`config.mk`:
```
export PLATFORM = asap7
export DESIGN_NAME = fwd_bypass_net
export DESIGN_NICKNAME = d
export VERILOG_FILES = /design/src/rtl/fwd_pkg.sv /design/src/rtl/fwd_match.sv /design/src/rtl/fwd_bypass_net.sv
export SDC_FILE = /design/constraint.sdc
export NUM_CORES = 1
export LEC_CHECK = 0
export ABC_AREA = 1
export BUFFER_PORTS_ARGS = -buffer_cell BUFx2_ASAP7_75t_R
export CAP_MARGIN = 20
export CORE_ASPECT_RATIO = 0.8
export CORE_UTILIZATION = 53
export CORNER = TC
export DETAILED_ROUTE_END_ITERATION = 10
export PLACE_DENSITY = 0.91
export SYNTH_ARGS = -nofsm -noshare
export SYNTH_HDL_FRONTEND = slang
export SYNTH_SLANG_ARGS = --single-unit
export TNS_END_PERCENT = 5
```
`constraint.sdc`:
```
# times in ps, capacitances in fF
create_clock -name clk -period 720 [get_ports clk]
set_input_delay 36 -clock clk [delete_from_list [all_inputs] [get_ports clk]]
set_output_delay 36 -clock clk [all_outputs]
set_load 10 [all_outputs]
```
`src/rtl/fwd_pkg.sv`:
```
// Shared definitions for the operand-forwarding network:
// address width, special register tags, source codes, tag entry.
package fwd_pkg;

    localparam int AW = 6;

    localparam logic [AW-1:0] ZERO_ADDR = 6'd0;
    localparam logic [AW-1:0] HI_ADDR   = 6'd32;
    localparam logic [AW-1:0] LO_ADDR   = 6'd33;

    localparam logic [1:0] SRC_RF  = 2'b00;
    localparam logic [1:0] SRC_S0  = 2'b01;
    localparam logic [1:0] SRC_S1  = 2'b10;
    localparam logic [1:0] SRC_S2P = 2'b11;

    typedef struct packed {
        logic          v;
        logic [AW-1:0] wa;
    } tag_t;

    function automatic logic [1:0] src_of(input int k);
        if (k == 0)
            return SRC_S0;
        else if (k == 1)
            return SRC_S1;
        else
            return SRC_S2P;
    endfunction

endpackage

```
`src/rtl/fwd_match.sv`:
```
// Per-channel operand resolver: picks the youngest in-flight
// producer of the requested register, else the register file.
module fwd_match
    import fwd_pkg::*;
#(
    parameter int DATA_W = 32,
    parameter int DEPTH  = 3
) (
    input  tag_t [DEPTH-1:0]        tags,
    input  logic [DEPTH*DATA_W-1:0] stage_data,
    input  logic [DEPTH-1:0]        stage_dvalid,
    input  logic                    en,
    input  logic [AW-1:0]           addr,
    input  logic [DATA_W-1:0]       rf_data,
    output logic [DATA_W-1:0]       data,
    output logic                    hazard,
    output logic [1:0]              src
);

    // Scan oldest to youngest so the youngest match is the one left standing.
    always_comb begin
        data   = rf_data;
        hazard = 1'b0;
        src    = SRC_RF;
        for (int k = DEPTH - 1; k >= 0; k--) begin
            if (tags[k].v && tags[k].wa == addr && addr != ZERO_ADDR) begin
                data   = stage_data[k*DATA_W +: DATA_W];
                hazard = en && !stage_dvalid[k];
                src    = src_of(k);
            end
        end
    end

endmodule

```
`src/rtl/fwd_bypass_net.sv`:
```
// Operand-forwarding network: in-flight destination tag pipeline plus
// one resolver per read channel. FWD_STATS_EN adds hit/stall counters.
module fwd_bypass_net
    import fwd_pkg::*;
#(
    parameter int DATA_W      = 32,
    parameter int NREAD       = 2,
    parameter int DEPTH       = 3,
    parameter int FLUSH_DEPTH = 1
) (
    input  logic                    clk,
    input  logic                    reset,
    input  logic                    adv,
    input  logic                    flush,
    input  logic                    issue_we,
    input  logic [AW-1:0]           issue_wa,
    input  logic [DEPTH*DATA_W-1:0] stage_data,
    input  logic [DEPTH-1:0]        stage_dvalid,
    input  logic [NREAD-1:0]        rd_en,
    input  logic [NREAD*AW-1:0]     rd_addr,
    input  logic [NREAD*DATA_W-1:0] rf_data,
    output logic [NREAD*DATA_W-1:0] rd_data,
    output logic [NREAD-1:0]        rd_hazard,
    output logic [NREAD*2-1:0]      rd_src,
    output logic                    stall
`ifdef FWD_STATS_EN
    ,
    output logic [31:0]             fwd_hits,
    output logic [31:0]             stall_cycles
`endif
);

    tag_t [DEPTH-1:0] tags;
    tag_t [DEPTH-1:0] held;
    tag_t             entry_in;

    // Flush squashes the youngest stages before any shift happens.
    always_comb begin
        held = tags;
        for (int k = 0; k < DEPTH; k++) begin
            if (flush && k < FLUSH_DEPTH)
                held[k] = '0;
        end
        entry_in.v  = issue_we && issue_wa != ZERO_ADDR && !flush;
        entry_in.wa = issue_wa;
    end

    // Tag pipeline: shift on adv, otherwise hold (with flush applied).
    always_ff @(posedge clk or posedge reset) begin
        if (reset) begin
            tags <= '0;
        end else if (adv) begin
            tags[0] <= entry_in;
            for (int k = 1; k < DEPTH; k++)
                tags[k] <= held[k-1];
        end else begin
            tags <= held;
        end
    end

    for (genvar i = 0; i < NREAD; i++) begin : g_ch
        fwd_match #(
            .DATA_W(DATA_W),
            .DEPTH (DEPTH)
        ) u_match (
            .tags        (tags),
            .stage_data  (stage_data),
            .stage_dvalid(stage_dvalid),
            .en          (rd_en[i]),
            .addr        (rd_addr[i*AW +: AW]),
            .rf_data     (rf_data[i*DATA_W +: DATA_W]),
            .data        (rd_data[i*DATA_W +: DATA_W]),
            .hazard      (rd_hazard[i]),
            .src         (rd_src[i*2 +: 2])
        );
    end

    assign stall = |rd_hazard;

`ifdef FWD_STATS_EN
    logic hit;

    // A cycle counts as a hit if any live channel forwarded cleanly.
    always_comb begin
        hit = 1'b0;
        for (int i = 0; i < NREAD; i++) begin
            if (rd_en[i] && rd_src[i*2 +: 2] != SRC_RF && !rd_hazard[i])
                hit = 1'b1;
        end
    end

    // Saturating event counters.
    always_ff @(posedge clk or posedge reset) begin
        if (reset) begin
            fwd_hits     <= '0;
            stall_cycles <= '0;
        end else begin
            if (hit && fwd_hits != '1)
                fwd_hits <= fwd_hits + 32'd1;
            if (stall && stall_cycles != '1)
                stall_cycles <= stall_cycles + 32'd1;
        end
    end
`endif

endmodule

```
Word level (Yosys, flattened, before mapping):

Index checks and enable logic that the tools add are counted.

* word-level logic and storage cells: 60
* flip-flop bits (word level): 21
* input bits: 188

* muxes and demuxes: 20
* equal/unequal tests: 6
* reduce and logical (&&, ||, !) cells: 28

Operator list (number)
* $mux 32: 6
* $eq 6x6->1: 6
* $logic_and 1x1->1: 20
* $reduce_bool 6->1: 3
* $mux 7: 2
* $mux 2: 6
* $mux 1: 6
* $logic_not 1->1: 4
* $reduce_or 2->1: 1

Logic depth before layout (Yosys ltp):

Gate-level depths: netlist of the first run.

* depth in word-level cells: 7
* gate-level depth with buffers: 10

Cells and area by module:

Synthesis of the first run repeated with hierarchy kept, for this count alone.

* cell total of the unflattened synthesis: 663
* area total of the unflattened synthesis: 76.195 sq um

By module, submodules not included
* fwd_match: times used 2, seq. area each 0.000 sq um, area an instance 30.997 sq um, cells each 281
* fwd_bypass_net: times used 1, seq. area each 7.961 sq um, area an instance 14.201 sq um, cells each 101

Worst setup path before layout of the first run:

Ideal clock, no wire load.

* path kind: register -> output
* start: register held[16] (netlist name)
* end: output port rd_data[11]
* setup slack: 399.4 ps
* required time: 684.0 ps
* path buffers: 1
* stages on the path, launching flop included: 10
* arrival: 284.6 ps
* cell sequence: DFFASRHQNx1 > XOR2x2 > NAND2x1 > NOR2x2 > NAND3x2 > INVx3 > NOR2x2 > BUFx12f > AOI21x1 > AOI21x1

* cells in the longest elaborated chain, start to end: 6

RTL lines
* $eq 6x6->1: line fwd_match.sv:26 `if (tags[k].v && tags[k].wa == addr && addr != ZERO_ADDR) begin`
* $logic_and 1x1->1 (2 in series): line fwd_match.sv:26
* $mux 32 (3 in series): line fwd_match.sv:26
* end, declared: line fwd_bypass_net.sv:22 `output logic [NREAD*DATA_W-1:0] rd_data,`

Every way passes these cells.

Worst setup path in the final report of the first run:

* start: register tags[0] (netlist name)
* end: output port stall

* cells in the longest elaborated chain, start to end: 5

RTL lines
* $eq 6x6->1: line fwd_match.sv:26
* $logic_and 1x1->1 (2 in series): line fwd_match.sv:26
* $mux 1: line fwd_match.sv:26
* $reduce_or 2->1 *: line fwd_bypass_net.sv:78 `assign stall = |rd_hazard;`
* end, declared: line fwd_bypass_net.sv:25 `output logic stall`

Every way passes the cells marked *; elsewhere a longest branch is shown, timed or not.

==> results.md, run 1 <==
- Status: finished, final reports clean
- Cells after Synth: 566
- Drt drc: 0
- Yosys warns: 1
- Max IR drop VDD: 0.000829 V
- Vias in the first global route: 6202
- Top FF cell, synth: DFFASRHQNx1
- Die W: ~15 um
- Power Dens Cells: ~1800 nW/um^2
- CTS clk-pin slew, worst paths: 23 ps
- ANT nets after route: 0
- Worst R2R Start: tags[1]$_DFF_PP0_
- CP cell instances: XOR2x2 > NAND2x1 > NOR2x1 > NAND3x2 > INVx4 > OAI21x1 > OAI21x1 > NAND2x1 > BUFx2
- Antenna diodes: 0
- Hold path startpoint: issue_wa[2]
- Worst setup EP type: output port
- Hold Path End: tags[2]$_DFF_PP0_
- Post-layout min period: 560 ps
- HP Class: input port to register
- Post-Route WL: 2.14 mm
- # setup viols final: 0
- RSZ-0062 raised after global routing: false
- WP buf/inv: 2
- Mapped Avg Cell Area: 0.118 sq um
- Slowest stage cell, crit path: INVx4
- Hold Crit Depth: 2
- Clock buffer depth: 2
- Post-cts sizing count: 0
- DR vias/cell: around 7.4
- Reg-to-Reg End: tags[1]$_DFF_PP0_
- Share of layout cells above drive strength 1: 43.9%
- Slew headroom: a little under a quarter
- Reg-to-reg setup timing slack: approximately 560 ps
- Fmax: 1790 MHz
- NumNets Final: 997
- Initial Util: 55.0%
- Total power: 0.000153 W
- Global-route wire length before repair: ~3.2 mm
- Fillers: 654
- M4 Wirelength: 347 um
- Cts bufs inserted: 3
- Port bufs: between 200 and 300
- Worst-Skew Late Latency: between 50 and 60 ps
- FF+latch count, synth: 21
- Post-CTS Hold Fix Bufs: 0
- CTS tree: done
- Yosys cell types: 33
- Iteration-0 DRC Markers: 132
- TNS Setup: 0 ps
- Core area: approximately 120 sq um
- Synth-to-Final Area Change: 25.9%
- Worst Path Max Fanout: 35
- R2R cell count: 3
- Total Routing Usage GR: between 10% and 20%
- Max incr delay on CP: 101 ps
- DR WL/cell: ~2.4 um
- Root Driver: BUFx4
- Fin crit share: 77.8%
- Async SR Flop Fraction: 100%
- # IOs: 259
- Final hold viol count: 0
- CP Launch Type: register
- Gr ovfl total: 0
- Pins Over Slew Limit: 0
- RePlAce Congestion: 0.629
- DR WL M3: roughly 920 um
- Post-CTS Repair Setup Buffers: 0
- Cell Rows: 36
- # H-tree levels: 1
- Die H: 12.0 um
- Max Clock Skew: 2.53 ps
- DRT Pass-1 Iters: 4
- Via count: 6532
- Static Leak: 70.7 nW
- Crit-path leading delay family: simple AND/OR/NAND/NOR gates
- Routed length on M2: 701 um
- Clock sinks: 21
- Hold WS: 1.70 ps
- Pin count of the biggest net entering global routing: 37
- Critical path depth: 9
- Post-synthesis cell area: 66.7 sq um
- Post-DP HPWL: 1.75 mm
- Register area share after synthesis: 11.9%
- Critical setup path kind: register to output port
- Die area: 175 sq um
- Critical Path AT: 524 ps
- Slew @ Worst Pin: between 200 and 250 ps
- Max-Cap Viols: 0
- Required @ worst endpoint: 684 ps
-- layout by cell type (no fill, tap or decap), types with 6 or more instances in the layout --
cell type,count
XOR2x2,19
OA21x2,6
OAI21x1,7
AND3x1,47
INVx1,30
AO21x1,22
DFFASRHQNx1,21
NOR2x2,12
XNOR2x2,8
AOI21x1,193
BUFx2,258
NOR2x1,82
NAND2x1,16
TIEHIx1,21
AND2x2,32
-- final cells by class --
cell class              instances  area (sq um)  area share, %
repair buffers                258          18.8           22.4
well taps                      72          2.10           2.50
tie cells                      21         0.919           1.09
flip-flops and latches         21          7.96           9.48
inverters                      35          1.69           2.01
clock buffers                   4         0.510          0.608
multi-input cells             469          52.0           61.9
-- worst max path at each step --
stage / start / to / slack, ps
after floorplan: held[16]$_DFFE_PP0P_ / rd_data[11] / 399
after global placement: tags[0]$_DFF_PP0_ / stall / 238
after detailed placement: tags[0]$_DFF_PP0_ / stall / 234
after CTS: tags[0]$_DFF_PP0_ / stall / 173
after global routing: tags[0]$_DFF_PP0_ / stall / 147
final: tags[0]$_DFF_PP0_ / stall / 160
-- kinds of logic (layout without fill, tap and decap cells) --
family	count (synthesis)	in the layout	synth area share, %
flops	21	21	11.9
buf+inv	75	297	10.1
simple gates	210	210	31.7
other cells	1	21	0.0656
xor+xnor	30	30	7.28
compound gates	229	229	39.0
-- through the flow --
stage	area [sq um]	setup WS (ps)	std cells	util (%)
finish	84.0	160	880	69.2
global route	84.0	147	880	69.2
CTS	84.0	173	880	69.2
detailed placement	83.4	234	876	68.8
global placement	83.4	238	876	68.8
floorplan	67.6	399	586	-
-- state kept, by name, indices dropped and copies added (netlist names) --
register	cells
held	14
tags	7
-- synth_stat cells (6+ instances only) --
cell	number	area (sq um)
AND2x2	32	2.80
AND3x1	47	4.11
AO21x1	22	1.92
AOI21x1	193	22.5
BUFx12f	9	2.36
BUFx2	19	1.39
BUFx3	6	0.525
DFFASRHQNx1	21	7.96
INVx1	30	1.31
NAND2x1	16	1.40
NOR2x1	82	7.17
NOR2x2	12	1.75
OA21x2	6	0.612
OAI21x1	7	0.816
XNOR2x2	8	1.28
XOR2x2	19	3.05
-- worst register-to-register path, delay by kind of cell, from the launching register on --
| kind | cells | stage delay [ps] |
|---|---|---|
| buffers and inverters | 1 | 25 |
| DFF | 1 | 77 |
| and+or+nand+nor | 1 | 29 |
| AOI/OAI and AO/OA | 1 | 17 |
-- routing by layer --
layer	track usage [%]	part of all wire (%)	vias to the layer above
M7	0	0	-
M6	0	0.093	0
M5	6.74	8.0	4
M4	5.56	16	163
M3	26.3	43	651
M2	32.1	33	3345
M1	-	-	2369
-- where the power goes --
group | switching, W | total, W | internal (W)
logic | 0.0000606 | 0.0000989 | 0.0000382
registers | 0.00000346 | 0.0000297 | 0.0000262
clock network | 0.0000106 | 0.0000239 | 0.0000134
No activity file was read; power rests on OpenSTA's default activity.
==> run 2, diff against run 1 <==
Settings changed: CORE_UTILIZATION 53 to 49, PLACE_DENSITY 0.91 to 0.86.
Clock period 720 ps to 539 ps, I/O delays scaled along.
==> run 2 against run 1 <==
Effect of this change: combinational power rose by 33%; sequential share of layout area fell by 0.095 points; first-iteration DRC count fell by 42%; cell area rose by 1.0%; setup slack got worse by 75 ps; critical endpoint is now rd_data[34].
==> results.md, run 2 (same netlist as run 1, synthesis figures left out) <==
- Status: finished, final reports clean (unchanged)
- Max Clock Skew: 2.26 ps (was 2.53 ps)
- Worst Path Max Fanout: 35 (unchanged)
- ANT nets after route: 0 (unchanged)
- Logic pwr share: 66.7% (was 64.8%)
- Vias in the first global route: 5968 (was 6202)
- Critical setup path kind: register to output port (unchanged)
- Synth-to-Final Area Change: 27.2% (was 25.9%)
- Max reg flops: 14 (unchanged)
- Most frequent cells in the layout: BUFx2, AOI21x1, NOR2x1 (unchanged)
- DP Cell Count: 884 (was 876)
- NumNets Final: 1007 (was 997)
- Port bufs: 258 (unchanged)
- Fmax: 2200 MHz
- R2R cell count: 3 (unchanged)
- Iteration-0 DRC Markers: 76 (was 132)
- Worst setup EP type: output port (unchanged)
- Switching Share: 50.5% (was 48.9%)
- Post-Route WL: 2.04 mm (was 2.14 mm)
- Post-CTS Repair Setup Buffers: 0 (unchanged)
- # setup viols final: 0 (unchanged)
- Pin count of the biggest net entering global routing: 36 (was 37)
- RePlAce Congestion: 0.597 (was 0.629)
- Worst R2R Start: tags[1]$_DFF_PP0_ (unchanged)
- Hold WS: 4.12 ps (was 1.70 ps)
- Clock power share: 13.5% (was 15.7%)
- Share of layout cells above drive strength 1: 44.6% (was 43.9%)
- Sequential fraction of design power: 19.8% (was 19.5%)
- Layout Cell Area excl Fill: 84.8 sq um (was 84.0 sq um)
- Core area: 134 sq um (was 121 sq um)
- Hold path startpoint: issue_we (was issue_wa[2])
- Cell Rows: 38 (was 36)
- NetSw: 0.0000999 W (was 0.0000746 W)
- Clock sinks: 21 (unchanged)
- CTS tree: done (unchanged)
- HP Class: input port to register (unchanged)
- Worst-Skew Late Latency: 53 ps (was 52 ps)
- Required @ worst endpoint: 512 ps (was 684 ps)
- Fin crit share: 84.3%
- Critical Path AT: 427 ps (was 524 ps)
- Hold Path End: tags[6]$_DFF_PP0_ (was tags[2]$_DFF_PP0_)
- Max-Cap Viols: 0 (unchanged)
- Total Routing Usage GR: 13.2% (was 14.4%)
- Setup crit start: tags[0]$_DFF_PP0_ (unchanged)
- DRT Pass-1 Iters: 4 (unchanged)
- Via count: 6408 (was 6532)
- Cts bufs inserted: 3 (unchanged)
- Placed cell areas: 84.0 sq um (was 83.4 sq um)
- Post-layout min period: 454 ps
- Gr ovfl total: 0 (unchanged)
- Max IR drop VDD: 0.00116 V (was 0.000829 V)
- Power Dens Cells: 2330 nW/um^2 (was 1820 nW/um^2)
- Clock buffer depth: 2 (unchanged)
- Die area: 187 sq um (was 175 sq um)
- DR vias/cell: 7.17 (was 7.42)
- Slew headroom: 33.4% (was 23.2%)
- TNS Setup: 0 ps (unchanged)
- Reg-to-Reg End: held[8]$_DFFE_PP0P_ (was tags[1]$_DFF_PP0_)
- # IOs: 259 (unchanged)
- Die H: 12.4 um (was 12.0 um)
- CTS clk-pin slew, worst paths: 25 ps (was 23 ps)
- Final hold viol count: 0 (unchanged)
- Total power: 0.000198 W (was 0.000153 W)
- Root Driver: BUFx4 (unchanged)
- # H-tree levels: 1 (unchanged)
- DR WL/cell: 2.29 um (was 2.43 um)
- CP Launch Type: register (unchanged)
- Static Leak: 71.9 nW (was 70.7 nW)
- Pins Over Slew Limit: 0 (unchanged)
- Antenna diodes: 0 (unchanged)
- Post-DP HPWL: 1.68 mm (was 1.75 mm)
- Die W: 15.0 um (was 14.5 um)
- RSZ-0062 raised after global routing: false (unchanged)
- Non-Filler Instances: 894 (was 880)
- Drt drc: 0 (unchanged)
- Reg-to-reg setup timing slack: 379 ps (was 558 ps)
- Global-route wire length before repair: 3.14 mm (was 3.25 mm)
- Cell internal pwr: 0.0000977 W (was 0.0000778 W)
- Initial Util: 49.9% (was 55.0%)
- Post-cts sizing count: 0 (unchanged)
- Hold Crit Depth: 3 (was 2)
- Slew @ Worst Pin: 213 ps (was 246 ps)
- Commonest non-fill, non-tap cell in the layout: BUFx2 (unchanged)
-- run 2: worst max-delay path: stages, from the launching register on --
cell	delay [ps]
DFFASRHQNx1	73
XNOR2x1	30
NOR2x1	16
NAND2x1	14
NOR2x1	17
NAND2x2	51
INVx5	62
AOI21x1	33
AOI21x1	16
BUFx2	38
-- run 2: routing by layer --
layer	GRT usage, %	vias to the layer above	routed length, um	part of all wire, %
M6	0	0	0	0
M1	-	2387	-	-
M5	5.57	0	163	8.0
M7	0	-	0	0
M3	24.9	575	896	44
M2	30.0	3282	673	33
M4	4.34	164	311	15
-- run 2: layout make-up --
cell class / instances / area, sq um
Tap cell: 76 / 2.22
Tie cell: 21 / 0.919
Fill cell: 753 / 48.7
Multi-Input combinational cell: 469 / 52.0
Sequential cell: 21 / 7.96
Clock inverter: 1 / 0.0875
Timing Repair Buffer: 268 / 19.7
Clock buffer: 3 / 0.306
Inverter: 35 / 1.69
-- run 2: power groups by stage --
stage          sequential, W  combinational (W)  clock [W]
5_1_grt            0.0000395           0.000136  0.0000283
2_1_floorplan      0.0000395          0.0000849          0
3_5_place_dp       0.0000401           0.000131          0
6_report           0.0000392           0.000132  0.0000267
3_3_place_gp       0.0000400           0.000130          0
4_1_cts            0.0000392           0.000132  0.0000268
-- run 2: how the worst max path moves through the flow --
stage / end / slack, ps / cells past startpoint
after floorplan: rd_data[11] / 227 / 9
after global placement: rd_data[11] / 156 / 9
after detailed placement: rd_data[45] / 152 / 9
after CTS: rd_data[45] / 91 / 9
after global routing: rd_data[37] / 70 / 9
final: rd_data[34] / 85 / 9
-- run 2: repair_timing --
item,in CTS,in global routing
hold endpoints to repair,6,0
setup endpoints to repair,0,0
hold buffers,6,0
-- run 2: per-stage QoR --
| step | setup WS [ps] | util, % |
|---|---|---|
| floorplan | 227 | - |
| global placement | 156 | 62.9 |
| detailed placement | 152 | 62.9 |
| CTS | 90.6 | 63.5 |
| global route | 70.2 | 63.5 |
| finish | 84.8 | 63.5 |
==> run 3, diff against run 2 <==
Clock period 539 ps to 448 ps, I/O delays scaled along.
==> run 3 against run 2 <==
Effect of this change: clock skew increased by 0.34 ps; flip-flop and latch count unchanged; combinational power increased by 20%; critical endpoint is now rd_data[27].
==> results.md, run 3 (same netlist as run 1, synthesis figures left out) <==
- Global-route wire length before repair: 3.11 mm (was 3.14 mm)
- Share of layout cells above drive strength 1: 45.7% (was 44.6%)
- # IOs: 259 (unchanged)
- Die W: 15.0 um (unchanged)
- Clock power share: 15.7% (was 13.5%)
- ANT nets after route: 0 (unchanged)
- Worst Path Max Fanout: 18 (was 35)
- Switching Share: 48.4% (was 50.5%)
- Critical setup path kind: register to output port (unchanged)
- Drt drc: 0 (unchanged)
- Initial Util: 49.9% (unchanged)
- Pin count of the biggest net entering global routing: 36 (unchanged)
- Cell internal pwr: 0.000126 W (was 0.0000977 W)
- Sequential fraction of design power: 19.3% (was 19.8%)
- CP cell instances: INVx1 > OA21x2 > NAND2x1 > INVx1 > BUFx6f > AND3x1 > AOI21x1 > AOI21x1 > BUFx2 (was XNOR2x1 > NOR2x1 > NAND2x1 > NOR2x1 > NAND2x2 > INVx5 > AOI21x1 > AOI21x1 > BUFx2)
- Placed cell areas: 84.7 sq um (was 84.0 sq um)
- # setup viols final: 0 (unchanged)
- Post-Route WL: 2.02 mm (was 2.04 mm)
- Logic pwr share: 65.0% (was 66.7%)
- Max Clock Skew: 2.60 ps (was 2.26 ps)
- Fin crit share: between 90 and 100%
- Fmax: 2350 MHz
- Most frequent cells in the layout: BUFx2, AOI21x1, NOR2x1 (unchanged)
- Port bufs: 258 (unchanged)
- Hold WS: 0.448 ps (was 4.12 ps)
- HP Class: input port to register (unchanged)
- DR WL/cell: 2.22 um (was 2.29 um)
- Antenna diodes: 0 (unchanged)
- Final hold viol count: 0 (unchanged)
- Status: finished, final reports clean (unchanged)
- Die area: 187 sq um (unchanged)
- TNS Setup: 0 ps (unchanged)
- Slew headroom: 45.6% (was 33.4%)
- Worst-Skew Late Latency: 53 ps (about the same)
- Crit-path leading delay family: buffers and inverters (unchanged)
- Commonest non-fill, non-tap cell in the layout: BUFx2 (unchanged)
- Worst setup EP type: output port (unchanged)
- # H-tree levels: 1 (unchanged)
- Static Leak: 77.1 nW (was 71.9 nW)
- DRT Pass-1 Iters: 3 (was 4)
- Max incr delay on CP: 70 ps (was 73 ps)
- RePlAce Congestion: 0.607 (was 0.597)
- DR vias/cell: 7.01 (was 7.17)
- NetSw: 0.000119 W (was 0.0000999 W)
- Max-Cap Viols: 0 (unchanged)
- Via count: 6386 (was 6408)
- Gr ovfl total: 0 (unchanged)
- RSZ-0062 raised after global routing: false (unchanged)
- CP Launch Type: register (unchanged)
- CTS tree: done (unchanged)
- Power Dens Cells: 2810 nW/um^2 (was 2330 nW/um^2)
- Cts bufs inserted: 3 (unchanged)
- Max IR drop VDD: 0.00130 V (was 0.00116 V)
- Vias in the first global route: 5920 (was 5968)
- Post-DP HPWL: 1.68 mm (about the same)
- Core area: 134 sq um (unchanged)
- Fillers: 752 (was 753)
- Critical Path AT: 404 ps (was 427 ps)
- Cell Rows: 38 (unchanged)
- Iteration-0 DRC Markers: 126 (was 76)
- Total Routing Usage GR: 13.0% (was 13.2%)
- Clock sinks: 21 (unchanged)
- Root Driver: BUFx4 (unchanged)
- Pins Over Slew Limit: 0 (unchanged)
- Clock buffer depth: 2 (unchanged)
- Layout Cell Area excl Fill: 87.0 sq um (was 84.8 sq um)
- Slowest stage cell, crit path: DFFASRHQNx1 (unchanged)
- CTS clk-pin slew, worst paths: 23 ps (was 25 ps)
- Post-layout min period: 426 ps
- Slew @ Worst Pin: 174 ps (was 213 ps)
- Synth-to-Final Area Change: 30.5% (was 27.2%)
- Required @ worst endpoint: 426 ps (was 512 ps)
- Die H: 12.4 um (unchanged)
- NumNets Final: 1024 (was 1007)
- WP buf/inv: 4 (was 2)
- Max reg flops: 14 (unchanged)
[run 3: changes by cell type in the layout (fill, tap and decap cells not counted), sizes merged]
cell,before,now
BUF,271,289
INV,36,34
CKINVDC,0,1
[run 3: power groups by stage]
stage,Clock (W),Combinational (W),Sequential (W)
final,0.0000385,0.000159,0.0000473
after detailed placement,0,0.000158,0.0000484
after global placement,0,0.000157,0.0000482
after CTS,0.0000385,0.000159,0.0000473
after global routing,0.0000401,0.000165,0.0000477
after floorplan,0,0.000102,0.0000475
[run 3: what timing repair did]
| action | 4_1_cts | 5_1_grt |
|---|---|---|
| hold buffers | 6 | 0 |
| setup buffers | 0 | 13 |
| setup endpoints to repair | 0 | 34 |
| gates resized for setup | 0 | 2 |
| hold endpoints to repair | 6 | 0 |
[run 3: path summary, 6_finish.rpt]
kind	end	slack [ps]	start	cells past startpoint
hold / removal	tags[6]$_DFF_PP0_	0.4	issue_we	3
hold reg to reg	held[20]$_DFFE_PP0P_	78	held[20]$_DFFE_PP0P_	2
max in group asynchronous	held[14]$_DFFE_PP0P_	408	reset	2
min in group asynchronous	held[11]$_DFFE_PP0P_	6	reset	2
setup reg to reg	held[8]$_DFFE_PP0P_	286	tags[1]$_DFF_PP0_	3
setup / recovery	rd_data[27]	22	held[7]$_DFFE_PP0P_	9
[run 3: stage by stage]
step                      utilization (%)  std cells  total power (W)  worst slack, ps
after floorplan                         -        586         0.000150              141
after global placement               63.5        888         0.000205             67.5
after detailed placement             63.5        888         0.000206             65.5
after CTS                            64.2        898         0.000245             4.96
after global routing                 65.2        911         0.000253             7.70
final                                65.2        911         0.000245             21.7
[run 3: routing by layer]
layer | track usage (%) | routed length, um | share of wire, %
M7 | 0 | 0 | 0
M6 | 0 | 0 | 0
M5 | 5.72 | 158 | 7.8
M4 | 3.92 | 283 | 14
M3 | 24.4 | 886 | 44
M2 | 29.9 | 690 | 34
[run 3: final cells by class]
cell class,instances,area (sq um),area share [%]
tap,76,2.22,2.55
timing repair buffer,285,21.5,24.8
sequential,21,7.96,9.15
tie,21,0.919,1.06
clock buffer,4,0.510,0.586
multi-input combinational,469,52.0,59.7
inverter,35,1.91,2.19
[run 3: worst min-delay path, stage by stage]
cell    delay, ps
BUFx2          15
AND3x1         14
AO32x1         18
